$ cat src/rtl/cpu_pkg.sv
// Shared definitions for the CPU register file: default widths, clear-FSM state type
// and the index of the optional hard-wired zero register.
package cpu_pkg;

    localparam int unsigned DATA_W_DEF = 8;
    localparam int unsigned ADDR_W_DEF = 3;
    localparam int unsigned REG_ZERO   = 0;

    typedef enum logic [0:0] {
        StIdle,
        StClearing
    } clr_state_e;

endpackage

$ cat src/rtl/reg_file_param_if.sv
// Register-file bus: one write port, two read ports, clear request and busy status.
// The master drives writes, read addresses and clear; the slave returns read data and busy.
interface reg_file_param_if
    import cpu_pkg::*;
#(
    parameter int unsigned DATA_W = DATA_W_DEF,
    parameter int unsigned ADDR_W = ADDR_W_DEF
);

    logic [DATA_W-1:0] wdata;
    logic [ADDR_W-1:0] waddr;
    logic              write;
    logic [ADDR_W-1:0] raddr1;
    logic [ADDR_W-1:0] raddr2;
    logic [DATA_W-1:0] rdata1;
    logic [DATA_W-1:0] rdata2;
    logic              clear;
    logic              busy;

    modport master (
        output wdata, waddr, write, raddr1, raddr2, clear,
        input  rdata1, rdata2, busy
    );

    modport slave (
        input  wdata, waddr, write, raddr1, raddr2, clear,
        output rdata1, rdata2, busy
    );

endinterface

$ cat src/rtl/reg_clear_seq.sv
// Sequential clear engine: walks every register index once, one per cycle, after a
// CLEAR request seen in idle. Busy covers exactly 2**ADDR_W cycles.
module reg_clear_seq
    import cpu_pkg::*;
#(
    parameter int unsigned ADDR_W = ADDR_W_DEF
) (
    input  logic              i_clk,
    input  logic              i_reset,
    input  logic              i_clear,
    output logic              o_busy,
    output logic              o_clr_we,
    output logic [ADDR_W-1:0] o_clr_idx
);

    clr_state_e        r_state;
    clr_state_e        w_state_nxt;
    logic [ADDR_W-1:0] r_cnt;
    logic [ADDR_W-1:0] w_cnt_nxt;
    logic              w_last;

    assign w_last = (r_cnt == {ADDR_W{1'b1}});

    always_ff @(posedge i_clk) begin
        if (i_reset) begin
            r_state <= StIdle;
            r_cnt   <= '0;
        end else begin
            r_state <= w_state_nxt;
            r_cnt   <= w_cnt_nxt;
        end
    end

    // A CLEAR arriving while already clearing is ignored; the counter wraps to 0 at the end.
    always_comb begin
        w_state_nxt = r_state;
        w_cnt_nxt   = r_cnt;
        unique case (r_state)
            StIdle: begin
                if (i_clear) begin
                    w_state_nxt = StClearing;
                    w_cnt_nxt   = '0;
                end
            end
            StClearing: begin
                w_cnt_nxt = r_cnt + 1'b1;
                if (w_last) begin
                    w_state_nxt = StIdle;
                end
            end
        endcase
    end

    always_comb begin
        o_busy    = (r_state == StClearing);
        o_clr_we  = (r_state == StClearing);
        o_clr_idx = r_cnt;
    end

endmodule

$ cat src/rtl/reg_file_param.sv
// Parametrised CPU register file: 1 write / 2 read ports, optional registered reads with
// write bypass, optional hard-wired zero register and a multi-cycle clear engine.
module reg_file_param
    import cpu_pkg::*;
#(
    parameter int unsigned DATA_W   = DATA_W_DEF,
    parameter int unsigned ADDR_W   = ADDR_W_DEF,
    parameter int unsigned READ_REG = 0,
    parameter int unsigned ZERO_REG = 0
) (
    input  logic                   i_clk,
    input  logic                   i_reset,
    reg_file_param_if.slave        bus
);

    localparam int unsigned DEPTH = 2 ** ADDR_W;

    logic [DATA_W-1:0] r_regs [DEPTH];

    logic              w_busy;
    logic              w_clr_we;
    logic [ADDR_W-1:0] w_clr_idx;
    logic              w_wr_zero;
    logic              w_wr_acc;
    logic [DATA_W-1:0] w_rd1;
    logic [DATA_W-1:0] w_rd2;

    reg_clear_seq #(
        .ADDR_W (ADDR_W)
    ) u_clear_seq (
        .i_clk     (i_clk),
        .i_reset   (i_reset),
        .i_clear   (bus.clear),
        .o_busy    (w_busy),
        .o_clr_we  (w_clr_we),
        .o_clr_idx (w_clr_idx)
    );

    assign bus.busy  = w_busy;
    assign w_wr_zero = (ZERO_REG != 0) && (bus.waddr == ADDR_W'(REG_ZERO));
    assign w_wr_acc  = bus.write && !w_busy && !w_wr_zero;

    // Clear strobes only while busy and accepted writes only while idle, so they never collide.
    always_ff @(posedge i_clk) begin
        if (i_reset) begin
            for (int i = 0; i < DEPTH; i++) begin
                r_regs[i] <= '0;
            end
        end else begin
            if (w_clr_we) begin
                r_regs[w_clr_idx] <= '0;
            end
            if (w_wr_acc) begin
                r_regs[bus.waddr] <= bus.wdata;
            end
        end
    end

    assign w_rd1 = ((ZERO_REG != 0) && (bus.raddr1 == ADDR_W'(REG_ZERO))) ? '0
                                                                           : r_regs[bus.raddr1];
    assign w_rd2 = ((ZERO_REG != 0) && (bus.raddr2 == ADDR_W'(REG_ZERO))) ? '0
                                                                           : r_regs[bus.raddr2];

    if (READ_REG != 0) begin : g_read_reg
        logic [DATA_W-1:0] r_out1;
        logic [DATA_W-1:0] r_out2;

        always_ff @(posedge i_clk) begin
            if (i_reset) begin
                r_out1 <= '0;
                r_out2 <= '0;
            end else begin
                r_out1 <= (w_wr_acc && (bus.waddr == bus.raddr1)) ? bus.wdata : w_rd1;
                r_out2 <= (w_wr_acc && (bus.waddr == bus.raddr2)) ? bus.wdata : w_rd2;
            end
        end

        assign bus.rdata1 = r_out1;
        assign bus.rdata2 = r_out2;
    end else begin : g_read_comb
        assign bus.rdata1 = w_rd1;
        assign bus.rdata2 = w_rd2;
    end

endmodule

$ cat src/flat_wrapper.sv
// flat-port wrapper written by rule: the top's interface ports become plain ports
module reg_file_param_flat import cpu_pkg::*;
#(
    parameter int unsigned DATA_W   = DATA_W_DEF,
    parameter int unsigned ADDR_W   = ADDR_W_DEF,
    parameter int unsigned READ_REG = 0,
    parameter int unsigned ZERO_REG = 0
)
  (i_clk, i_reset, bus_wdata, bus_waddr, bus_write, bus_raddr1, bus_raddr2, bus_clear, bus_rdata1, bus_rdata2, bus_busy);
  reg_file_param_if #(.DATA_W(DATA_W), .ADDR_W(ADDR_W)) bus_i ();
  input  logic i_clk;
  input  logic i_reset;
  input wire logic [$bits(bus_i.wdata)-1:0] bus_wdata;
  input wire logic [$bits(bus_i.waddr)-1:0] bus_waddr;
  input wire logic [$bits(bus_i.write)-1:0] bus_write;
  input wire logic [$bits(bus_i.raddr1)-1:0] bus_raddr1;
  input wire logic [$bits(bus_i.raddr2)-1:0] bus_raddr2;
  input wire logic [$bits(bus_i.clear)-1:0] bus_clear;
  output wire logic [$bits(bus_i.rdata1)-1:0] bus_rdata1;
  output wire logic [$bits(bus_i.rdata2)-1:0] bus_rdata2;
  output wire logic [$bits(bus_i.busy)-1:0] bus_busy;
  assign bus_i.wdata = bus_wdata;
  assign bus_i.waddr = bus_waddr;
  assign bus_i.write = bus_write;
  assign bus_i.raddr1 = bus_raddr1;
  assign bus_i.raddr2 = bus_raddr2;
  assign bus_i.clear = bus_clear;
  assign bus_rdata1 = bus_i.rdata1;
  assign bus_rdata2 = bus_i.rdata2;
  assign bus_busy = bus_i.busy;
  reg_file_param #(.DATA_W(DATA_W), .ADDR_W(ADDR_W), .READ_REG(READ_REG), .ZERO_REG(ZERO_REG)) u_core (.i_clk(i_clk), .i_reset(i_reset), .bus(bus_i));
endmodule
$ cat config.mk
export PLATFORM = asap7
export DESIGN_NAME = reg_file_param_flat
export DESIGN_NICKNAME = d
export VERILOG_FILES = /design/src/rtl/cpu_pkg.sv /design/src/rtl/reg_file_param_if.sv /design/src/rtl/reg_clear_seq.sv /design/src/rtl/reg_file_param.sv /design/src/flat_wrapper.sv
export SDC_FILE = /design/constraint.sdc
export NUM_CORES = 1
export LEC_CHECK = 0
export ABC_AREA = 1
export BUFFER_PORTS_ARGS = -buffer_cell BUFx2_ASAP7_75t_R
export CAP_MARGIN = 20
export CELL_PAD_IN_SITES_DETAIL_PLACEMENT = 0
export CELL_PAD_IN_SITES_GLOBAL_PLACEMENT = 1
export CORE_ASPECT_RATIO = 0.9
export CORE_MARGIN = 1.5
export CORE_UTILIZATION = 49
export CORNER = BC
export CTS_CLUSTER_DIAMETER = 30
export DETAILED_ROUTE_END_ITERATION = 7
export PLACE_DENSITY_LB_ADDON = 0.25
export SYNTH_ARGS = -nofsm -noshare
export SYNTH_HDL_FRONTEND = slang
export SYNTH_SLANG_ARGS = --single-unit
export TNS_END_PERCENT = 10
$ cat constraint.sdc
# times in ps, capacitances in fF
create_clock -name i_clk -period 210 [get_ports i_clk]
set_input_delay 21 -clock i_clk [delete_from_list [all_inputs] [get_ports i_clk]]
set_output_delay 21 -clock i_clk [all_outputs]
set_load 2 [all_outputs]
### Yosys cells after proc, flatten, opt, wreduce, memory -nomap -nowiden

Memory sizes are Yosys's and may differ from the RTL's.
Index checks and enable logic that the tools add are counted.

| storage, ports and cells | value |
|---|---|
| output and inout bits | 17 |
| memory bits (writable) | 64 |
| input bits | 21 |
| word-level logic and storage cells | 30 |
| memories kept | 1 |
| register bits after elaboration | 4 |

| operators by class | value |
|---|---|
| equality and inequality tests | 2 |
| bitwise operators | 1 |
| reduce and logical (&&, ||, !) cells | 4 |
| $add $sub $neg | 1 |
| multiplexer cells | 19 |

Memory list:

| name | depth | width | rd ports | clocked after memory_dff | wr ports | RTL line | RTL |
|---|---|---|---|---|---|---|---|
| u_core.r_regs | 8 | 8 | 2 | 0 | 8 | reg_file_param.sv:18 | `logic [DATA_W-1:0] r_regs [DEPTH];` |

Operators with widths:

| kind | count |
|---|---|
| 2-to-1 mux 8 bit | 2 |
| OR reduction 8 bit | 2 |
| 2-to-1 mux 1 bit | 12 |
| 2-to-1 mux 3 bit | 3 |
| one-hot mux 3 bit (2 select lines) | 1 |
| adder 3 x 1 -> 3 bit (second input constant) | 1 |
| == test 3 bit (second input constant) | 1 |
| inequality test 2 bit (second input constant) | 1 |
| one-hot mux 1 bit (2 select lines) | 1 |
| logical AND 1 bit | 1 |
| logical NOT 1 bit | 1 |
| inverter 1 bit | 1 |

### Logic depth before layout (Yosys ltp)

Gate-level depths: netlist of the first run.

| logic depth | value |
|---|---|
| depth in word-level cells | 7 |
| gate-level depth with buffers | 9 |
| gate-level depth less buffers | 7 |

### By module

A second synthesis of the first run with hierarchy kept.

| second synthesis, totals | value |
|---|---|
| cells, all modules | 491 |
| area total of the unflattened synthesis | 72.127 sq um |

Modules (own cells, without submodules):

| module | area an instance (sq um) | sequential area each (sq um) | cells an instance | instances |
|---|---|---|---|---|
| reg_file_param | 68.643 | 18.662 | 463 | 1 |
| reg_clear_seq | 3.485 | 1.166 | 28 | 1 |

### Least setup slack after synthesis of the first run

OpenSTA, ideal clock, no wires.

| timing path | value |
|---|---|
| kind | reg2reg |
| from | register u_core.u_clear_seq.r_state (netlist: u_core.u_clear_seq.o_busy) |
| to | memory u_core.r_regs[0][0] in the netlist's numbering |
| arrival | 187.5 ps |
| library setup time | 11.8 ps |
| required time | 198.2 ps |
| buffers on the path | 2 |
| stages on the path, launching flop included | 9 |
| setup slack | 10.8 ps |
| period minus slack after synthesis | 199.2 ps |
| cells stage by stage | DFFHQNx1 -> NAND2x2 -> NOR2x2 -> NAND2x1 -> AOI21x1 -> BUFx4f -> BUFx5 -> NAND3x1 -> OAI21x1 |

RTL lines:

| item | RTL line | RTL |
|---|---|---|
| start, declared | reg_clear_seq.sv:16 | `clr_state_e r_state;` |
| start signal, assigned | reg_clear_seq.sv:26 | `r_state <= StIdle;` |
| start signal, assigned | reg_clear_seq.sv:29 | `r_state <= w_state_nxt;` |
| end, declared | reg_file_param.sv:18 |  |

==> results of run 1 <==
==> worst max-delay path, cell delays in order (launching register included) <==
cell and delay [ps]:
DFFHQNx2 55, NAND2x2 24, NOR2x2 14, NAND2x1 12
AOI21x1 16, BUFx6f 24, NAND3x1 31, OAI21x1 11
==> through the flow <==
step | hold slack [ps] | setup WS [ps] | TNS, ps
floorplan | 26.1 | 10.8 | 0
global placement | 36.6 | 4.38 | 0
detailed placement | 37.3 | 2.44 | 0
CTS | 0.928 | 7.48 | 0
global route | 1.40 | 1.87 | 0
finish | 3.63 | -0.503 | -0.503
==> synthesized netlist by cell type (all sizes together) <==
master / count
NAND2: 28
AO21: 162
OA21: 3
OAI21: 80
AND4: 1
AOI21: 2
BUF: 42
NAND3: 65
NOR2: 6
AND2: 8
DFFHQN: 68
OA211: 2
INV: 18
==> layout make-up <==
| type | count | area (µm²) | share of cell area (%) |
|---|---|---|---|
| sequential | 68 | 19.8 | 29.0 |
| inverter | 18 | 0.919 | 1.34 |
| timing repair buffer | 58 | 4.99 | 7.28 |
| tap | 78 | 2.27 | 3.32 |
| clock buffer | 14 | 1.49 | 2.17 |
| multi-input combinational | 357 | 39.0 | 56.8 |
| clock inverter | 1 | 0.0729 | 0.106 |
==> power by group through the flow <==
stage / Combinational, µW / Sequential, µW / Clock (µW)
after CTS: 234 / 502 / 337
after detailed placement: 234 / 520 / 0
after global placement: 233 / 520 / 0
after global routing: 243 / 502 / 353
final: 235 / 503 / 338
after floorplan: 201 / 519 / 0
==> per-layer routing <==
layer	vias to the layer above	track usage, %
M7	-	0
M6	0	0
M5	0	1.95
M4	25	2.05
M3	240	16.0
M2	2653	21.5
M1	1769	-
==> sequential cells by signal, summed over array words and instances, names as in the netlist <==
| register | flops |
|---|---|
| u_core.u_clear_seq.o_clr_idx | 3 |
| u_core.u_clear_seq.o_busy | 1 |
| u_core.r_regs | 64 |
==> final timing paths <==
check,start,to
min,bus_clear,u_core.u_clear_seq.o_busy
max,u_core.u_clear_seq.o_busy,u_core.r_regs[7][2]
min reg2reg,u_core.r_regs[1][5],u_core.r_regs[1][5]
max reg2reg,u_core.u_clear_seq.o_busy,u_core.r_regs[7][2]
==> timing repair <==
action / 4_1_cts / 5_1_grt
hold endpoints to repair: 1 / 0
resized for setup: 0 / 1
setup endpoints to repair: 0 / 20
hold buffers: 1 / 0
setup buffers: 0 / 0
==> cells by family after synthesis <==
kind of cell | count (synthesis)
compound gates | 249
buf+inv | 60
simple gates | 108
flops | 68
==> results by group, run 1 <==
Status
  • Status: finished with violations
  • Failing checks: setup timing

Route
  • Vias: 4687
  • DRT Pass-1 Iters: 3
  • Routed len/inst: around 2.5 µm
  • M3 WL post-DR: a little under 700 µm
  • Routed length on M4: 118 µm
  • ANT nets after route: 0
  • Highest metal used: M5
  • DRC Markers: 0
  • Initial DRC Count: between 100 and 150
  • DRT M2 WL: 648 µm
  • WL final: ~1500 µm
  • Avg Vias per Cell: 7.89

STA
  • Fmax: about 4.8 GHz
  • Finish-stage setup viols: 1
  • Max Slew Vio Count: 0
  • Crit path time final: between 200 and 250 ps
  • Final worst slack: -0.503 ps
  • Final hold vios: 0
  • Final critical-path share of the clock period: 100%
  • Least-Margin Pin Slew: about 95 ps
  • Slew HR: between 70% and 80%
  • Clock Skew: just over 2 ps
  • RSZ-0062 raised after global routing: false

Worst setup path
  • Critical Path AT: around 250 ps
  • CP Capture Type: flip-flop
  • WP data required: around 250 ps
  • R2R cell count: 7
  • Type of the worst setup path: flip-flop to flip-flop
  • Critical Path Fanout Max: 26
  • Crit start category: flip-flop
  • Slack of the worst reg-to-reg path: -0.5 ps

Synthesis
  • Mapped Area: about 64 µm²
  • Synth top area cells: DFFHQNx1 (31%), AO21x1 (22%), NAND3x1 (16%)
  • Synth Net Count: 506
  • Unique masters post-synth: 24
  • Synth Instances: slightly below 500
  • Flops & latches, synth: 68
  • Post-synthesis compound-gate area fraction: 37.9%
  • Seq/Total Area, Yosys: 30.9%
  • Main combinational cell family by area after synthesis: compound AO/OA/AOI/OAI gates
  • Simple-gate portion of the synthesized area: 22.9%
  • Yosys warnings: 1
  • Syn Area/Cell: around 0.13 µm²
  • Adder-cell area share of the yosys netlist: 0%
  • Yosys top cell by area: DFFHQNx1
  • Synth top area share: between 30% and 40%
  • Xor/xnor share of the synthesized area: 0%

Layout
  • Layout Cells excl Fill: just under 600
  • Ant. Diodes: 0
  • Final #Nets: between 500 and 600
  • Commonest non-fill, non-tap cell in the layout: AO21x1
  • Fillers: 696
  • Most frequent cells in the layout: AO21x1 (162), OAI21x1 (80), DFFHQNx1 (67)
  • Fraction of layout cells with a size suffix above 1: a little under a fifth
  • Core Util, Final: between 50% and 60%
  • Area grow syn2layout: 6.94%
  • Design Area, Final: around 69 µm²

Clock network
  • H-tree depth: 3
  • CTS tree: done
  • Clk sinks: 68
  • Total CTS buffers: 9
  • Max Root-Sink Buffers: 2
  • Worst-Skew Late Latency: about 45 ps
  • Clk pin slew, worst setup/hold paths: approximately 15 ps
  • CTS Root Cell: BUFx4

Pwr
  • Internal: 747 µW
  • Maximum VDD drop: around 6 mV
  • Pleak: approximately 0.04 µW
  • Switching Share: a little under a third
  • PwrDens: between 15000 and 20000 nW/µm²
  • Total power: 1070 µW
  • Clk pwr share: between 30% and 40%
  • Seq pwr share: 46.8%
  • Net Sw Power: 328 µW
  • Comb pwr share: around 22%

Floorplanning
  • Rows: 39
  • DIE HEIGHT: around 14 µm
  • Num ports: 38
  • Starting Density: 50.5%
  • Die ar.: about 210 µm²
  • Core Region: 127 µm²
  • Die X-Extent: 15.1 µm

Global routing
  • Total Routing Usage GR: roughly 8.5%
  • Vias in the first global route: 4081
  • GR Overflow Total: 0
  • First-pass GRT wire length: ~2200 µm
  • Largest net degree at the start of global routing: 33

Hold path
  • Hold WC Path Type: input port to flip-flop
  • Hold path cells: 3

Placed design
  • Placed cell count: between 500 and 600
  • DP HPWL: approximately 1100 µm
  • Cell Area, Placed: between 60 and 70 µm²
  • Routability-driven placement congestion ratio: ~0.57
  • Port Buf Inserts: 37

Job
  • Max-cap violations: 0
(Power assumes the default switching activity.)
==> run 2, diff against run 1 <==
CTS_BUF_LIST = BUFx16f_ASAP7_75t_R   (was unset)
SLEW_MARGIN = 20   (was unset)
==> run 2 against run 1 <==
Compared with the run above: clock power is 82% higher; sequential share of layout area is 1.4 points lower; utilization is 2.7 points higher; largest cell class unchanged; the flow still finishes with violations (setup timing); clock skew is 0.98 ps higher; design area is 5.0% higher; critical endpoint unchanged; count of clock-buffer cells in the layout is 5 lower.
==> results by group, run 2 (synthesis results as in run 1) <==
Layout
  • Final #Nets: roughly 530
  • Fraction of layout cells with a size suffix above 1: between 20% and 30%
  • Ant. Diodes: 0
  • Commonest non-fill, non-tap cell in the layout: AO21x1
  • Multi-input gate area: 40.7 µm²
  • Max reg flops: 64
  • Reg area: 19.8 µm²
  • Area grow syn2layout: 12.3%
  • Register with the most flip-flops: u_core.r_regs
  • Fillers: approximately 670
  • Most frequent cells in the layout: AO21x1 (162), OAI21x1 (80), DFFHQNx1 (67)
  • Layout Cells excl Fill: roughly 590

Worst setup path
  • Critical-path top delay cell: DFFHQNx2
  • Worst-path cell chain: NAND2x2 > NOR2x2 > NAND2x1 > AOI21x1 > BUFx6f > NAND3x1 > OAI21x1
  • Critical Path Fanout Max: 26
  • CP Capture Type: flip-flop
  • Critical Path AT: roughly 240 ps
  • Crit start category: flip-flop
  • Type of the worst setup path: flip-flop to flip-flop
  • CP peak stage delay: roughly 54 ps
  • WP data required: around 240 ps

Placed design
  • DP HPWL: approximately 1100 µm
  • Routability-driven placement congestion ratio: around 0.57
  • Port Buf Inserts: 37
  • Placed cell count: 578
  • Pre-CTS WS: 2.44 ps

Floorplanning
  • Rows: 39
  • Die ar.: ~210 µm²
  • Die X-Extent: ~15 µm
  • Starting Density: approximately 51%
  • Num ports: 38
  • DIE HEIGHT: 13.9 µm
  • Core Region: ~130 µm²

STA
  • Crit path time final: between 200 and 250 ps
  • Final hold vios: 0
  • Least-Margin Pin Slew: between 90 and 100 ps
  • Max Slew Vio Count: 0
  • Slew HR: a little over two thirds
  • Fmax: 4.69 GHz
  • Clock Skew: approximately 3.0 ps
  • Final worst slack: -3.27 ps
  • Final critical-path share of the clock period: 102%
  • Finish-stage setup viols: 6

Route
  • DRT M2 WL: between 600 and 700 µm
  • Routed len/inst: roughly 2.5 µm
  • Vias: between 4000 and 5000
  • DRT Pass-1 Iters: 4
  • M3 WL post-DR: 700 µm
  • DRC Markers: 0
  • ANT nets after route: 0
  • Routed length on M4: roughly 130 µm
  • WL final: approximately 1500 µm
  • Initial DRC Count: 149
  • Avg Vias per Cell: between 7 and 8

Global routing
  • Vias in the first global route: a little over 4000
  • First-pass GRT wire length: between 2000 and 2500 µm
  • Largest net degree at the start of global routing: 33
  • Total Routing Usage GR: approximately 8.6%
  • GR Overflow Total: 0

Pwr
  • Total power: 1370 µW
  • PwrDens: between 15000 and 20000 nW/µm²
  • Pleak: between 0.04 and 0.05 µW
  • Maximum VDD drop: ~6.1 mV

Status
  • Status: finished with violations
  • Failing checks: setup timing

Clock network
  • CTS tree: done
  • Max Root-Sink Buffers: 2
  • Clk sinks: 68
  • Total CTS buffers: 9
  • H-tree depth: 3
  • Clk pin slew, worst setup/hold paths: around 7.7 ps
  • CTS Root Cell: BUFx16f
  • Postcts setup bufs: 0
  • Worst-Skew Late Latency: about 38 ps

Hold path
  • Hold WC Path Type: input port to flip-flop

Job
  • Max-cap violations: 0
[run 2: through the flow]
step / hold WS [ps] / setup TNS [ps] / utilization (%) / instance area [µm²]
global placement: 36.6 / 0 / 52.8 / 66.9
finish: 13.0 / -10.3 / 56.8 / 72.0
global route: 11.3 / -149 / 56.8 / 72.0
floorplan: 26.1 / 0 / - / 64.1
detailed placement: 37.3 / 0 / 52.8 / 66.9
CTS: 10.6 / 0 / 55.3 / 70.2
[run 2: worst paths after layout]
path	slack (ps)	startpoint	endpoint	cells past startpoint
max	-3	u_core.u_clear_seq.o_busy	u_core.r_regs[7][2]	7
min	13	bus_clear	u_core.u_clear_seq.o_busy	3
max reg2reg	-3	u_core.u_clear_seq.o_busy	u_core.r_regs[7][2]	7
min reg2reg	38	u_core.r_regs[2][4]	u_core.r_regs[2][4]	1
[run 2: power by group]
group          leakage [µW]  internal [µW]  total, µW  switching, µW
clock               0.00310            396        616            220
combinational        0.0287           87.3        245            157
sequential           0.0112            501        509           7.60
[run 2: final cells by class]
cell class / instances / share of cell area (%)
clock buffer: 9 / 4.01
clock inverter: 6 / 0.446
sequential: 68 / 27.6
tap: 78 / 3.16
inverter: 18 / 1.28
timing repair buffer: 58 / 7.05
multi-input combinational: 357 / 56.5
[run 2: layer usage]
| layer | global-route usage [%] | vias to the layer above | share of wire, % |
|---|---|---|---|
| M7 | 0 | - | 0 |
| M6 | 0 | 0 | 0 |
| M5 | 1.77 | 0 | 1.5 |
| M4 | 2.48 | 27 | 8.9 |
| M3 | 16.1 | 272 | 47 |
| M2 | 21.5 | 2595 | 42 |
| M1 | - | 1757 | - |
[run 2: what timing repair did]
| action | in CTS | in global routing |
|---|---|---|
| setup endpoints to repair | 0 | 33 |
| endpoints found under the hold margin | 1 | 0 |
| gates resized for setup | 0 | 17 |
| hold buffers | 1 | 0 |
[run 2: critical path: cells and delay by family (launching register included)]
kind	cells	cell delay (ps)
simple gates	4	80
flops	1	54
compound gates	2	27
buf+inv	1	24
==> run 3, diff against run 2 <==
CORE_UTILIZATION = 44   (was 49)
MAX_ROUTING_LAYER = M5   (was unset)
clock period = 180 ps   (was 210 ps; I/O delays follow)
==> run 3 against run 2 <==
Compared with the run above: the flow still finishes with violations (setup timing); combinational power is 33% higher; flip-flop and latch count stayed put; register-to-register slack worse by 9.9 ps; setup slack worse by 9.9 ps; maximum frequency is 10% higher; die area is 9.0% higher; via count is 2.8% higher; hold slack worse by 3.9 ps; clock skew is 1.1 ps higher; critical path type unchanged; largest cell class unchanged.
==> results by group, run 3 (synthesis results as in run 1) <==
STA
  • Finish-stage setup viols: 64
  • Max Slew Vio Count: 0
  • Crit path time final: between 150 and 200 ps
  • Least-Margin Pin Slew: 61.5 ps
  • Final worst slack: -13.2 ps
  • RSZ-0062 raised after global routing: true
  • Final hold vios: 0
  • Slew HR: between 80% and 90%
  • Clock Skew: 4.10 ps
  • Fmax: approximately 5.2 GHz
  • Final setup TNS: -571 ps
  • Final critical-path share of the clock period: 107%

Clock network
  • Clk pin slew, worst setup/hold paths: 9 ps
  • Max Root-Sink Buffers: 2
  • CTS tree: done
  • CTS Root Cell: BUFx16f
  • H-tree depth: 3
  • Worst-Skew Late Latency: approximately 38 ps
  • Total CTS buffers: 9
  • Clk sinks: 68

Floorplanning
  • Num ports: 38
  • DIE HEIGHT: between 10 and 15 µm
  • Starting Density: 45.6%
  • Rows: 41
  • Die ar.: between 200 and 250 µm²
  • Core Region: ~140 µm²
  • Die X-Extent: between 15 and 20 µm

Worst setup path
  • Type of the worst setup path: flip-flop to flip-flop
  • CP Capture Type: flip-flop
  • Slack of the worst reg-to-reg path: -13 ps
  • WP data required: around 210 ps
  • RR Endpoint: u_core.r_regs[0][3]
  • Worst-path cell chain: BUFx3 > INVx2 > OA21x2 > INVx2 > AOI21x1 > INVx3 > OAI21x1 > BUFx6f > OAI21x1
  • Worst R2R Start: u_core.u_clear_seq.o_busy
  • R2R cell count: 9
  • Critical-path top delay cell: DFFHQNx2
  • Critical path buffers and inverters: 5
  • CP peak stage delay: approximately 50 ps
  • Crit start category: flip-flop
  • Critical Path AT: approximately 220 ps
  • CP top delay family: compound AO/OA/AOI/OAI gates
  • Critical Path Fanout Max: 5

Route
  • DRT M2 WL: approximately 630 µm
  • WL final: approximately 1600 µm
  • Routed len/inst: ~2.5 µm
  • Avg Vias per Cell: around 7.6
  • Highest metal used: M5
  • DRT Pass-1 Iters: 2
  • M3 WL post-DR: between 700 and 800 µm
  • Initial DRC Count: ~110
  • ANT nets after route: 0
  • DRC Markers: 0
  • Vias: between 4000 and 5000
  • Routed length on M4: between 100 and 150 µm

Placed design
  • Routability-driven placement congestion ratio: approximately 0.58
  • Port Buf Inserts: 37
  • Placed cell count: 609
  • DP HPWL: between 1000 and 1500 µm

Layout
  • Area grow syn2layout: 19.0%
  • Max reg flops: between 60 and 70
  • Ant. Diodes: 0
  • Register with the most flip-flops: u_core.r_regs
  • Most frequent cells in the layout: AO21x1 (162), OAI21x1 (80), DFFHQNx1 (67)
  • Commonest non-fill, non-tap cell in the layout: AO21x1
  • Final #Nets: 567
  • Core Util, Final: a little over half
  • Layout Cells excl Fill: 633
  • Fraction of layout cells with a size suffix above 1: around 25%

Status
  • Failing checks: setup timing
  • Status: finished with violations

Global routing
  • Total Routing Usage GR: about 11%
  • Largest net degree at the start of global routing: 33
  • First-pass GRT wire length: 2370 µm
  • GR Overflow Total: 0
  • Vias in the first global route: between 4000 and 5000

Pwr
  • Maximum VDD drop: ~8 mV
  • Pleak: ~0.048 µW
  • PwrDens: 24300 nW/µm²

Job
  • Max-cap violations: 0

Hold path
  • Hold endpoint: u_core.u_clear_seq.o_busy
  • Hold path cells: 3
  • Hold WC Path Type: input port to flip-flop
  • Hold Path Origin: bus_clear
==> run 3: changes by cell type in the layout (fill, tap and decap cells not counted), moves of 4 or more <==
cell / change
BUFx3: +14
NAND3x1: +12
BUFx16f: +4
BUFx6f: +21
NAND3x2: -12
INVx1: -4
==> run 3: how the worst max path moves through the flow <==
stage | from | to | slack [ps] | depth (start not counted)
final | u_core.u_clear_seq.o_busy | u_core.r_regs[0][3] | -13 | 9
after global routing | u_core.u_clear_seq.o_busy | u_core.r_regs[4][1] | -19 | 9
after CTS | u_core.u_clear_seq.o_busy | u_core.r_regs[4][4] | -11 | 9
after detailed placement | u_core.u_clear_seq.o_busy | u_core.r_regs[4][4] | -12 | 7
after global placement | u_core.u_clear_seq.o_busy | u_core.r_regs[4][4] | -11 | 7
after floorplan | u_core.u_clear_seq.o_busy | u_core.r_regs[2][0] | -11 | 8
==> run 3: timing repair <==
action	CTS	global route
setup endpoints to repair	64	76
hold buffers	1	0
cloned	1	0
setup buffers	5	2
pin swaps	18	26
hold endpoints to repair	1	0
resized for setup	4	8
==> run 3: worst reg2reg max path: cells and delay by family, from the launching register on <==
kind            cells  stage delay, ps
compound gates      4              71
flops               1              50
buf+inv             5              65
==> run 3: cell type report <==
class,instances,area [µm²]
multi-input cells,357,39.1
repair buffers,92,9.67
inverters,18,0.933
well taps,82,2.39
clock buffers,13,4.17
fillers,710,64.2
flip-flops and latches,68,19.8
clock inverters,3,0.175
==> run 3: per-stage QoR <==
stage          cell area [µm²]  total power, µW  hold slack [ps]  setup WS [ps]
2_1_floorplan             64.2              841             24.5          -11.1
3_3_place_gp              70.7              915             35.9          -10.7
3_5_place_dp              70.7              918             36.3          -12.2
4_1_cts                   76.1             1850             8.73          -10.6
5_1_grt                   76.3             1880             7.84          -19.0
6_report                  76.3             1850             9.09          -13.2
==> run 3: power by group <==
| part | switching (µW) | internal (µW) |
|---|---|---|
| Clock | 276 | 657 |
| Sequential | 7.19 | 584 |
| Combinational | 188 | 139 |
==> run 3: per-layer routing <==
layer | global-route usage (%) | vias up
M1 | - | 1836
M2 | 19.7 | 2661
M3 | 16.7 | 252
M4 | 2.03 | 32
M5 | 2.23 | 0
M6 | - | 0
M7 | - | -
